==> src/rtl/alu_result_buffer.sv <==
// rtl/alu_result_buffer.sv - show-ahead FIFO capturing the ALU result stream with almost_full and sticky overflow
module alu_result_buffer #(
   parameter int WIDTH        = 6,
   parameter int DEPTH        = 8,
   parameter int AFULL_MARGIN = 2
) (
   input  logic                       clk,
   input  logic                       rst,
   input  logic [WIDTH-1:0]           in_data,
   input  logic                       in_valid,
   output logic [WIDTH-1:0]           out_data,
   output logic                       out_valid,
   input  logic                       out_ready,
   output logic [$clog2(DEPTH+1)-1:0] count,
   output logic                       almost_full,
   output logic                       overflow,
   input  logic                       clr_overflow
);

   localparam int PW = $clog2(DEPTH);
   localparam int CW = $clog2(DEPTH+1);
   localparam logic [CW-1:0] FULL_LEVEL  = CW'(DEPTH);
   localparam logic [CW-1:0] AFULL_LEVEL = CW'(DEPTH - AFULL_MARGIN);

   logic [WIDTH-1:0] mem [DEPTH];
   logic [PW-1:0]    wr_ptr;
   logic [PW-1:0]    rd_ptr;
   logic             pop;
   logic             push_ok;
   logic             drop;

   // Handshake decode; pushes are gated off while reset is held so nothing lands in storage.
   always_comb begin
      pop     = out_valid & out_ready;
      push_ok = in_valid & ~rst & ((count != FULL_LEVEL) | pop);
      drop    = in_valid & ~rst & (count == FULL_LEVEL) & ~pop;
   end

   // Show-ahead head and status flags come only from registered state, never from the handshake inputs.
   always_comb begin
      out_valid   = (count != '0);
      out_data    = out_valid ? mem[rd_ptr] : '0;
      almost_full = (count >= AFULL_LEVEL);
   end

   // Storage array is deliberately left unreset; the head is masked to zero whenever the FIFO is empty.
   always_ff @(posedge clk) begin
      if (push_ok) begin
         mem[wr_ptr] <= in_data;
      end
   end

   // Pointers and occupancy; pointers wrap naturally because DEPTH is a power of two.
   always_ff @(posedge clk or posedge rst) begin
      if (rst) begin
         wr_ptr <= '0;
         rd_ptr <= '0;
         count  <= '0;
      end else begin
         if (push_ok) begin
            wr_ptr <= wr_ptr + PW'(1);
         end
         if (pop) begin
            rd_ptr <= rd_ptr + PW'(1);
         end
         if (push_ok && !pop) begin
            count <= count + CW'(1);
         end else if (pop && !push_ok) begin
            count <= count - CW'(1);
         end
      end
   end

   // Sticky overflow: a new drop takes priority over a same-cycle clear.
   always_ff @(posedge clk or posedge rst) begin
      if (rst) begin
         overflow <= 1'b0;
      end else if (drop) begin
         overflow <= 1'b1;
      end else if (clr_overflow) begin
         overflow <= 1'b0;
      end
   end

endmodule

==> config.mk <==
export PLATFORM = ihp-sg13g2
export DESIGN_NAME = alu_result_buffer
export DESIGN_NICKNAME = d
export VERILOG_FILES = /design/src/rtl/alu_result_buffer.sv
export SDC_FILE = /design/constraint.sdc
export NUM_CORES = 1
export LEC_CHECK = 0
export BUFFER_PORTS_ARGS = -buffer_cell sg13g2_buf_2
export CAP_MARGIN = 10
export CORE_UTILIZATION = 25
export DETAILED_ROUTE_END_ITERATION = 10
export GPL_TIMING_DRIVEN = 0
export PLACE_DENSITY = 0.38
export SETUP_SLACK_MARGIN = 0.3
export SYNTH_ARGS = -nofsm -noshare
export SYNTH_HDL_FRONTEND = slang
export SYNTH_SLANG_ARGS = --single-unit
==> constraint.sdc <==
create_clock -name clk -period 1.85 [get_ports clk]
set_clock_uncertainty 0.05 [all_clocks]
set_input_delay 0.555 -clock clk [delete_from_list [all_inputs] [get_ports clk]]
set_output_delay 0.555 -clock clk [all_outputs]
set_load 0.02 [all_outputs]
==> summary.md, run 1 <==
| Metric | Value |
|---|---|
| Flip-flop cell with the highest count after synthesis | `dfrbpq_1` |
| Post-route DRC | `0` |
| Post-Route WL | `10300 microns` |
| Nets | `348` |
| Multiplexer fraction of the synthesized cell area | `0.255` |
| Crit path required time | `1.24 ns` |
| CP Launch Type | `flip-flop` |
| CTS tree | `done` |
| Number of antenna diodes | `0` |
| Static Leak | `0.871 uW` |
| Yosys synthesis warning count | `1` |
| Seq cells post-synth | `59` |
| Cell area after technology mapping | `0.00523 sq mm` |
| Overall die height | `180 microns` |
| Antenna violations before repair | `0` |
| Endpoints failing setup | `0` |
| Setup repair after global routing missed its margin | `true` |
| Maximum operating frequency | `554 MHz` |
| Number of instances in the synthesized netlist | `225` |
| Clock-pin slew on the worst setup and hold paths | `0.03 ns` |
| Synthesized-area fraction occupied by xor and xnor cells | `0.0222` |
| Number of vias per cell after detailed routing | `5.63` |
| Min Tclk post-route | `1.80 ns` |
| Post-synthesis area per instance | `23.2 sq um` |
| Antenna viol nets, final | `0` |
| Number of input and output port buffers inserted | `22` |
| Core Rows | `37` |
| Die area | `0.0323 sq mm` |
| Crit share post-route | `0.975` |
| Number of clock buffers inserted by TritonCTS | `17` |
| Count of unique library cells instantiated by Yosys | `28` |
| Maximum Capacitance Violations | `0` |
| Design Area, Final | `0.00709 sq mm` |
| Endpoint type of the worst setup path | `output port` |
| Floorplan Core Area | `0.0201 sq mm` |
| Clock latency at the later pin of the worst-skew pair | `0.29 ns` |
| Clock Path Buffers | `2` |
| Placed wire-length estimate | `7120 microns` |
| Max-fanout violation count | `1` |
| Area fraction in compound gates after synthesis | `0.0330` |
| Number of global-route vias before repair | `2175` |
| Series of cell instances along the critical path | `buf_8, buf_16, or4_1, buf_8, buf_16, o21ai_1, nor3_2, buf_2` |
| Last weighted congestion value of the routability-driven placer | `0.468` |
| Initial Utilization | `0.260` |
| Area growth from synthesis to layout | `35.5%` |
| Total number of H-tree levels | `4` |
| Master of the slowest instance on the critical path | `dfrbpq_2` |
| Pwr Total | `6550 uW` |
| Dominant combinational cell family by area after synthesis | `multiplexers` |
| Global-route usage over all layers | `0.0468` |
| Routed wirelength normalized by instance count | `30.3 microns` |
| Class of the most critical hold timing path | `flip-flop to flip-flop` |
| CTS Sinks | `59` |
| Basic-gate share of the synthesized area counting and, or, nand and nor cells | `0.104` |
| Peak VDD IR | `0.0101 V` |
| Status | `finished, violations left` |
| Delay contributed by the slowest stage of the critical path | `0.19 ns` |
| Arrival time at the worst endpoint | `1.20 ns` |
| Total cell area at the placement stage | `0.00589 sq mm` |
| Die Span X | `180 microns` |
| Clock root buffer master | `buf_8` |
| Number of well taps | `0` |
| I/O pin cnt | `24` |
| Kind of critical path | `flip-flop to output port` |
| Pin count of the biggest net entering global routing | `17` |
| Total congestion overflow after global routing | `0` |
| Least-Margin Pin Slew | `0.347 ns` |
| Sequential-to-total area share from yosys stat | `0.553` |
| FF+latch area | `0.00290 sq mm` |
| Violations in the final reports | `fanout limit` |
| Detailed router's first-iteration violation count | `80` |
| Number of filler instances in the final layout | `1268` |
| Largest fanout of any net on the critical path | `6` |
| Total power density per cell area | `925 mW/mm^2` |
| Pre-antenna DRT Iters | `4` |
| Fraction of final layout cells with drive strength greater than 1 | `0.250` |
| Global-route wire length before repair | `15600 microns` |
| Remaining max-slew budget at the tightest pin | `0.862` |
| Slack of the worst reg-to-reg path | `0.43 ns` |
| Area occupied by multi-input gates | `0.00223 sq mm` |
| Slew Viols, Final | `0` |
| Final-report hold violation count | `0` |
| Vias | `1915` |
==> area by class of cell <==
cell class / instances / share of cell area
inverter: 6 / 0.00461
sequential: 59 / 0.409
clock inverter: 5 / 0.00384
buffer: 12 / 0.0236
tie: 48 / 0.0492
multi-input combinational: 147 / 0.314
timing repair buffer: 46 / 0.0901
clock buffer: 17 / 0.106
==> registers in the layout (all words and copies together), names as in the netlist <==
signal	cells
overflow	1
count	4
wr_ptr	3
rd_ptr	3
mem	48
==> report_power, final <==
group	total [uW]	switching [uW]	internal, uW
Combinational	1960	813	1150
Sequential	2800	227	2570
Clock	1790	494	1300
==> cells by family after synthesis <==
family	count (synthesis)
flip-flops	59
multiplexers	67
AND/OR/NAND/NOR	55
buffers and inverters	18
XOR/XNOR	8
other	1
AO/OA/AOI/OAI	17
==> Yosys cell counts (all sizes together) (4+ instances only) <==
cell type	instances	share of area
nor4	6	0.021
mux4	6	0.044
a21oi	4	0.0069
buf	12	0.025
inv	6	0.0062
nor2	15	0.021
mux2	61	0.21
o21ai	9	0.016
nor3	10	0.017
dfrbpq	59	0.55
nand3	5	0.0087
nand2	9	0.013
xnor2	8	0.022
==> metal layers <==
metal   track usage  wire length, microns  up-vias
Metal3       0.0803                  5020       10
Metal4            0                    60        0
Metal2        0.110                  5230      859
Metal5            0                     0        -
Metal1            -                     -     1046
==> repair_timing <==
item / in CTS / in global routing
hold buffers: 0 / 0
setup buffers: 11 / 3
endpoints found under the setup margin: 36 / 17
pin swaps: 7 / 3
resized for setup: 34 / 5
==> through the flow <==
stage,hold WS [ns],worst slack (ns),cells,util,setup TNS (ns)
2_1_floorplan,0.249,0.373,272,-,0
3_3_place_gp,0.231,-0.107,294,0.289,-1.93
3_5_place_dp,0.242,-0.224,304,0.292,-4.38
4_1_cts,0.244,0.0273,337,0.347,0
5_1_grt,0.260,-0.0290,340,0.352,-0.0480
6_report,0.242,0.0463,340,0.352,0
==> critical path, delay by kind of cell, from the launching register on <==
| kind | cells | cell delay (ns) |
|---|---|---|
| buffers and inverters | 5 | 0.43 |
| and+or+nand+nor | 2 | 0.25 |
| DFF | 1 | 0.19 |
| AOI/OAI and AO/OA | 1 | 0.05 |
==> placed cells by master, fill, tap and decap left out, types with 2 or more instances in the layout <==
| cell | n |
|---|---|
| buf_4 | 4 |
| a21o_1 | 2 |
| dfrbpq_2 | 3 |
| nand3_1 | 5 |
| nand2_2 | 3 |
| nor2_1 | 13 |
| mux2_1 | 61 |
| inv_1 | 11 |
| nand2b_1 | 2 |
| nor4_2 | 4 |
| dfrbpq_1 | 56 |
| nor2_2 | 2 |
| and3_1 | 2 |
| a221oi_1 | 2 |
| xnor2_1 | 8 |
| nand2_1 | 6 |
| nor4_1 | 2 |
| nor2b_2 | 2 |
| o21ai_1 | 9 |
| buf_8 | 15 |
| buf_2 | 28 |
| a21oi_1 | 4 |
| mux4_1 | 6 |
| nor3_2 | 6 |
| buf_1 | 10 |
| buf_16 | 18 |
| tiehi | 48 |
| nor3_1 | 4 |
==> worst paths after layout <==
path | startpoint | endpoint | depth (start not counted)
worst min-delay path | overflow$_DFFE_PP0P_ | overflow$_DFFE_PP0P_ | 2
max in group asynchronous | rst | count[2]$_DFFE_PP0P_ | 3
worst max register to register | count[1]$_DFFE_PP0P_ | mem[2][2]$_DFFE_PP_ | 9
worst min register to register | overflow$_DFFE_PP0P_ | overflow$_DFFE_PP0P_ | 2
min in group asynchronous | rst | rd_ptr[2]$_DFFE_PP0P_ | 2
worst max-delay path | count[1]$_DFFE_PP0P_ | out_data[3] | 8
Power figures use the tool's default switching activity.
==> run 2, diff against run 1 <==
Settings changed: PLACE_DENSITY 0.38 to 0.47.
==> summary.md, run 2 (synthesized netlist as in run 1, its figures left out) <==
| Metric | Value |
|---|---|
| Number of global-route vias before repair | `2116 (-2.7%)` |
| Worst setup margin | `0.0452 ns (-0.00112 ns)` |
| Min Tclk post-route | `1.80 ns (+0.00112 ns)` |
| Number of filler instances in the final layout | `1258 (-0.79%)` |
| Kind of critical path | `flip-flop to output port` |
| Crit path required time | `1.24 ns (about the same)` |
| CTS tree | `done` |
| Total number of H-tree levels | `4 (unchanged)` |
| Crit share post-route | `0.976 (about the same)` |
| Die Span X | `180 microns (unchanged)` |
| Series of cell instances along the critical path | `buf_1, buf_8, mux4_1, nor2_1, nor3_2, buf_2` |
| Antenna viol nets, final | `0 (unchanged)` |
| Delay contributed by the slowest stage of the critical path | `0.24 ns (+0.05 ns)` |
| I/O pin cnt | `24 (unchanged)` |
| Reg-to-reg critical path endpoint | `mem[7][2]$_DFFE_PP_` |
| Least-Margin Pin Slew | `0.296 ns (-0.0514 ns)` |
| Worst setup timing slack at the placement stage | `-0.164 ns (+0.0599 ns)` |
| Global-route usage over all layers | `0.0446 (-0.00219)` |
| Most flops, register | `mem` |
| Launch point of the worst reg-to-reg path | `count[1]$_DFFE_PP0P_` |
| Area growth from synthesis to layout | `34.1%` |
| Endpoint type of the worst setup path | `output port` |
| Max-fanout violation count | `1 (unchanged)` |
| Class of the most critical hold timing path | `flip-flop to flip-flop` |
| Peak VDD IR | `0.0254 V (+150%)` |
| Violations in the final reports | `fanout limit` |
| Number of antenna diodes | `0 (unchanged)` |
| CTS Sinks | `59 (unchanged)` |
| Number of clock buffers inserted by TritonCTS | `17 (unchanged)` |
| Number of input and output port buffers inserted | `22 (unchanged)` |
| Floorplan Core Area | `0.0201 sq mm (unchanged)` |
| Total congestion overflow after global routing | `0 (unchanged)` |
| Slew Viols, Final | `0 (unchanged)` |
| Last weighted congestion value of the routability-driven placer | `0.436 (-6.9%)` |
| Number of vias per cell after detailed routing | `5.69 (+1.1%)` |
| Post-Route WL | `9800 microns (-4.9%)` |
| Design Area, Final | `0.00701 sq mm (-1.0%)` |
| Overall die height | `180 microns (unchanged)` |
| Hold Buf Count CTS | `0 (unchanged)` |
| Maximum Capacitance Violations | `0 (unchanged)` |
| Total power density per cell area | `923 mW/mm^2 (-0.26%)` |
| Fraction of final layout cells with drive strength greater than 1 | `0.239 (-0.0112)` |
| Number of flip-flops under the largest register name | `48 (unchanged)` |
| Final-report hold violation count | `0 (unchanged)` |
| Global-route wire length before repair | `15000 microns (-3.7%)` |
| Pre-antenna DRT Iters | `4 (unchanged)` |
| Clock Path Buffers | `2 (unchanged)` |
| Clock root buffer master | `buf_8` |
| Hold Path Sink | `overflow$_DFFE_PP0P_` |
| DP Cell Count | `304 (unchanged)` |
| Hold path cells | `2 (unchanged)` |
| Static Leak | `0.877 uW (+0.65%)` |
| Clock latency at the later pin of the worst-skew pair | `0.29 ns (about the same)` |
| Most common cell after layout, fill and taps aside | `mux2_1` |
| CP Launch Type | `flip-flop` |
| Die area | `0.0323 sq mm (unchanged)` |
| Setup repair after global routing missed its margin | `true` |
| Area occupied by multi-input gates | `0.00223 sq mm (+0.16%)` |
| Total cell area at the placement stage | `0.00589 sq mm (unchanged)` |
| Core Rows | `37 (unchanged)` |
| FF+latch area | `0.00290 sq mm (unchanged)` |
| Detailed router's first-iteration violation count | `67 (-16%)` |
| Largest fanout of any net on the critical path | `8 (+2)` |
| Arrival time at the worst endpoint | `1.20 ns (about the same)` |
| Remaining max-slew budget at the tightest pin | `0.882 (+0.0205)` |
| Number of well taps | `0 (unchanged)` |
| Origin of the worst min-delay path | `overflow$_DFFE_PP0P_` |
| Status | `finished, violations left` |
| Initial Utilization | `0.260 (unchanged)` |
| Commonest non-fill, non-tap cells in the layout | `mux2_1, dfrbpq_1, tiehi` |
| Nets | `343 (-1.4%)` |
| Non-filler cells in the finished layout | `335 (-1.5%)` |
| Post-route DRC | `0 (unchanged)` |
| Antenna violations before repair | `0 (unchanged)` |
| Endpoints failing setup | `0 (unchanged)` |
| R2R depth | `9 (unchanged)` |
| Routed wirelength normalized by instance count | `29.3 microns (-3.5%)` |
| Placed wire-length estimate | `6780 microns (-4.8%)` |
| Vias | `1907 (-0.42%)` |
| Clock-pin slew on the worst setup and hold paths | `0.03 ns (about the same)` |
| Slack of the worst reg-to-reg path | `0.47 ns (+0.04 ns)` |
| Largest regs | `mem x48, count x4` |
| Pin count of the biggest net entering global routing | `17 (unchanged)` |
| Pwr Total | `6470 uW (-1.3%)` |
| Maximum operating frequency | `554 MHz (about the same)` |
| Master of the slowest instance on the critical path | `mux4_1` |
run 2: final cells by class:
cell class,instances,share of cell area
buffer,12,0.0236
timing repair buffer,41,0.0802
clock inverter,5,0.00388
tie,48,0.0497
inverter,6,0.00466
clock buffer,17,0.107
multi-input combinational,147,0.318
sequential,59,0.413
run 2: metrics by stage:
step                       util  setup TNS, ns  hold slack, ns
after global placement    0.289         -0.866           0.237
final                     0.348              0           0.242
after detailed placement  0.292          -3.31           0.242
after floorplan               -              0           0.249
after global routing      0.348         -0.141           0.273
after CTS                 0.346              0           0.252
run 2: critical path: cells and delay by family (launching register included):
family        cells  cell delay (ns)
flops             1             0.17
buf+inv           3             0.37
mux               1             0.24
simple gates      2             0.13
run 2: routing by layer:
| layer | up-vias | wire [microns] | GRT usage |
|---|---|---|---|
| Metal5 | - | 7 | 0 |
| Metal3 | 13 | 4240 | 0.0746 |
| Metal1 | 1042 | - | - |
| Metal2 | 850 | 5500 | 0.107 |
| Metal4 | 2 | 53 | 0 |
run 2: report_power, final:
group / switching (uW) / internal [uW]
clock network: 475 / 1300
logic: 792 / 1100
registers: 230 / 2570
run 2: how the worst max path moves through the flow:
stage	end	start	depth (start not counted)	slack [ns]
final	out_data[4]	rd_ptr[1]$_DFFE_PP0P_	6	0.05
after global routing	out_data[3]	count[1]$_DFFE_PP0P_	8	-0.03
after CTS	out_data[2]	count[1]$_DFFE_PP0P_	8	0.0005
after detailed placement	mem[6][1]$_DFFE_PP_	out_ready	7	-0.16
after global placement	mem[7][1]$_DFFE_PP_	in_valid	5	-0.07
after floorplan	out_data[0]	count[1]$_DFFE_PP0P_	5	0.37
run 2: repair_timing:
action | 4_1_cts | 5_1_grt
gates resized for setup | 28 | 9
setup endpoints to repair | 37 | 15
setup buffers | 9 | 0
pin swaps | 6 | 1
cloned | 0 | 0
==> run 3, diff against run 2 <==
Settings changed: BUFFER_PORTS_ARGS -buffer_cell sg13g2_buf_2 to not set, CAP_MARGIN 10 to not set, DONT_BUFFER_PORTS set to 1, PLACE_DENSITY 0.47 to 0.46.
==> summary.md, run 3 (synthesized netlist as in run 1, its figures left out) <==
| Metric | Value |
|---|---|
| Initial Utilization | `0.260 (unchanged)` |
| Core Rows | `37 (unchanged)` |
| Commonest non-fill, non-tap cells in the layout | `mux2_1, dfrbpq_1, tiehi` |
| Maximum operating frequency | `559 MHz (+0.91%)` |
| Category of cells accounting for the largest share of critical-path delay | `buffers and inverters` |
| Routed wirelength normalized by instance count | `30.7 microns (+4.8%)` |
| Largest fanout of any net on the critical path | `8 (unchanged)` |
| Remaining max-slew budget at the tightest pin | `0.892 (+0.00998)` |
| Number of global-route vias before repair | `2047 (-3.3%)` |
| TNS Setup | `0 ns (unchanged)` |
| Class of the most critical hold timing path | `flip-flop to flip-flop` |
| Most common cell after layout, fill and taps aside | `mux2_1` |
| Antenna violations before repair | `0 (unchanged)` |
| Min Tclk post-route | `1.79 ns (-0.0163 ns)` |
| Stages on worst setup path | `7 (+1)` |
| Global-route usage over all layers | `0.0442 (-0.000401)` |
| Global-route wire length before repair | `14700 microns (-2.1%)` |
| FF+latch area | `0.00290 sq mm (unchanged)` |
| Fraction of final layout cells with drive strength greater than 1 | `0.175 (-0.0636)` |
| Delay contributed by the slowest stage of the critical path | `0.21 ns (-0.03 ns)` |
| Clock Path Buffers | `2 (unchanged)` |
| R2R depth | `9 (unchanged)` |
| Least-Margin Pin Slew | `0.271 ns (-0.0250 ns)` |
| Clock root buffer master | `buf_8` |
| Crit share post-route | `0.967 (-0.00880)` |
| Post-route DRC | `0 (unchanged)` |
| Number of vias per cell after detailed routing | `5.96 (+4.6%)` |
| Status | `finished, violations left` |
| CTS Sinks | `59 (unchanged)` |
| I/O pin cnt | `24 (unchanged)` |
| Number of well taps | `0 (unchanged)` |
| Vias | `1870 (-1.9%)` |
| Number of flip-flops under the largest register name | `48 (unchanged)` |
| Maximum Capacitance Violations | `0 (unchanged)` |
| Antenna viol nets, final | `0 (unchanged)` |
| Nets | `322 (-6.1%)` |
| Post-Route WL | `9630 microns (-1.8%)` |
| Number of clock buffers inserted by TritonCTS | `17 (unchanged)` |
| Util after Layout | `0.336 (-0.0118)` |
| Pin count of the biggest net entering global routing | `17 (unchanged)` |
| Endpoint type of the worst setup path | `output port` |
| Floorplan Core Area | `0.0201 sq mm (unchanged)` |
| Hold path cells | `1 (-1)` |
| Clock latency at the later pin of the worst-skew pair | `0.29 ns (about the same)` |
| Number of antenna diodes | `0 (unchanged)` |
| Static Leak | `0.886 uW (+1.1%)` |
| Crit path required time | `1.24 ns (about the same)` |
| CP Launch Type | `flip-flop` |
| Setup repair after global routing missed its margin | `true` |
| Last weighted congestion value of the routability-driven placer | `0.436 (unchanged)` |
| Most flops, register | `mem` |
| Placed wire-length estimate | `6800 microns (+0.27%)` |
| Final-report hold violation count | `0 (unchanged)` |
| Die area | `0.0323 sq mm (unchanged)` |
| Overall die height | `180 microns (unchanged)` |
| Detailed router's first-iteration violation count | `90 (+34%)` |
| Area occupied by multi-input gates | `0.00222 sq mm (-0.33%)` |
| Hold Buf Count CTS | `0 (unchanged)` |
| Clock-pin slew on the worst setup and hold paths | `0.03 ns (about the same)` |
| Endpoints failing setup | `0 (unchanged)` |
| Pre-antenna DRT Iters | `4 (unchanged)` |
| Violations in the final reports | `fanout limit` |
| Largest regs | `mem x48, count x4` |
| Series of cell instances along the critical path | `buf_8, buf_16, or4_1, buf_8, buf_16, o21ai_1, nor3_2` |
| Number of filler instances in the final layout | `1266 (+0.64%)` |
| Slew Viols, Final | `0 (unchanged)` |
| Peak VDD IR | `0.00866 V (-66%)` |
| Die Span X | `180 microns (unchanged)` |
| Total number of H-tree levels | `4 (unchanged)` |
| Master of the slowest instance on the critical path | `dfrbpq_2` |
| Number of input and output port buffers inserted | `0 (-100%)` |
| Worst path bufs/invs | `4 (+1)` |
| CTS tree | `done` |
| Total congestion overflow after global routing | `0 (unchanged)` |
| Max-fanout violation count | `1 (unchanged)` |
| Total power density per cell area | `926 mW/mm^2 (+0.39%)` |
| Area growth from synthesis to layout | `29.5%` |
| Arrival time at the worst endpoint | `1.18 ns (-0.02 ns)` |
| Pwr Total | `6270 uW (-3.0%)` |
| Kind of critical path | `flip-flop to output port` |
## run 3: cell count changes in the layout (fill, tap and decap cells not counted)
cell and delta:
buf_8 -4, buf_2 -23, nor2_1 +1, buf_4 +4, nand2_2 -1, buf_1 +2, nand2_1 +1, nor2_2 -1
## run 3: stage by stage
stage	area [sq um]	hold slack, ns	setup WS, ns	std cells
after global placement	5610	0.258	-0.0255	272
after global routing	6770	0.277	-0.0193	314
after detailed placement	5680	0.260	-0.218	281
after CTS	6730	0.268	0.0191	313
after floorplan	5610	0.249	0.373	272
final	6770	0.264	0.0614	314
## run 3: worst paths after layout
check / startpoint / end / slack (ns)
max in group asynchronous: rst / rd_ptr[0]$_DFFE_PP0P_ / 0.96
setup reg to reg: count[1]$_DFFE_PP0P_ / mem[3][0]$_DFFE_PP_ / 0.43
min in group asynchronous: rst / rd_ptr[2]$_DFFE_PP0P_ / 0.46
setup / recovery: count[1]$_DFFE_PP0P_ / out_data[3] / 0.06
hold reg to reg: mem[3][4]$_DFFE_PP_ / mem[3][4]$_DFFE_PP_ / 0.26
hold / removal: mem[3][4]$_DFFE_PP_ / mem[3][4]$_DFFE_PP_ / 0.26
## run 3: area by class of cell
| class | instances | area share |
|---|---|---|
| clock inverter | 5 | 0.00402 |
| clock buffer | 17 | 0.111 |
| multi-input combinational | 147 | 0.328 |
| inverter | 6 | 0.00482 |
| sequential | 59 | 0.428 |
| buffer | 12 | 0.0230 |
| timing repair buffer | 20 | 0.0504 |
| tie | 48 | 0.0514 |
## run 3: routing by layer
metal	track usage	wire length [microns]	up-vias
Metal5	0	0	-
Metal4	0	106	0
Metal3	0.0693	4170	13
Metal2	0.112	5350	862
Metal1	-	-	995
## run 3: power breakdown
part	internal [uW]	total [uW]	switching [uW]
Clock	1300	1780	476
Combinational	957	1670	715
Sequential	2570	2830	256
Total	4830	6270	1450
## run 3: repair_timing
item	CTS	global route
setup buffers	10	1
resized for setup	23	7
pin swaps	7	1
setup endpoints to repair	39	19
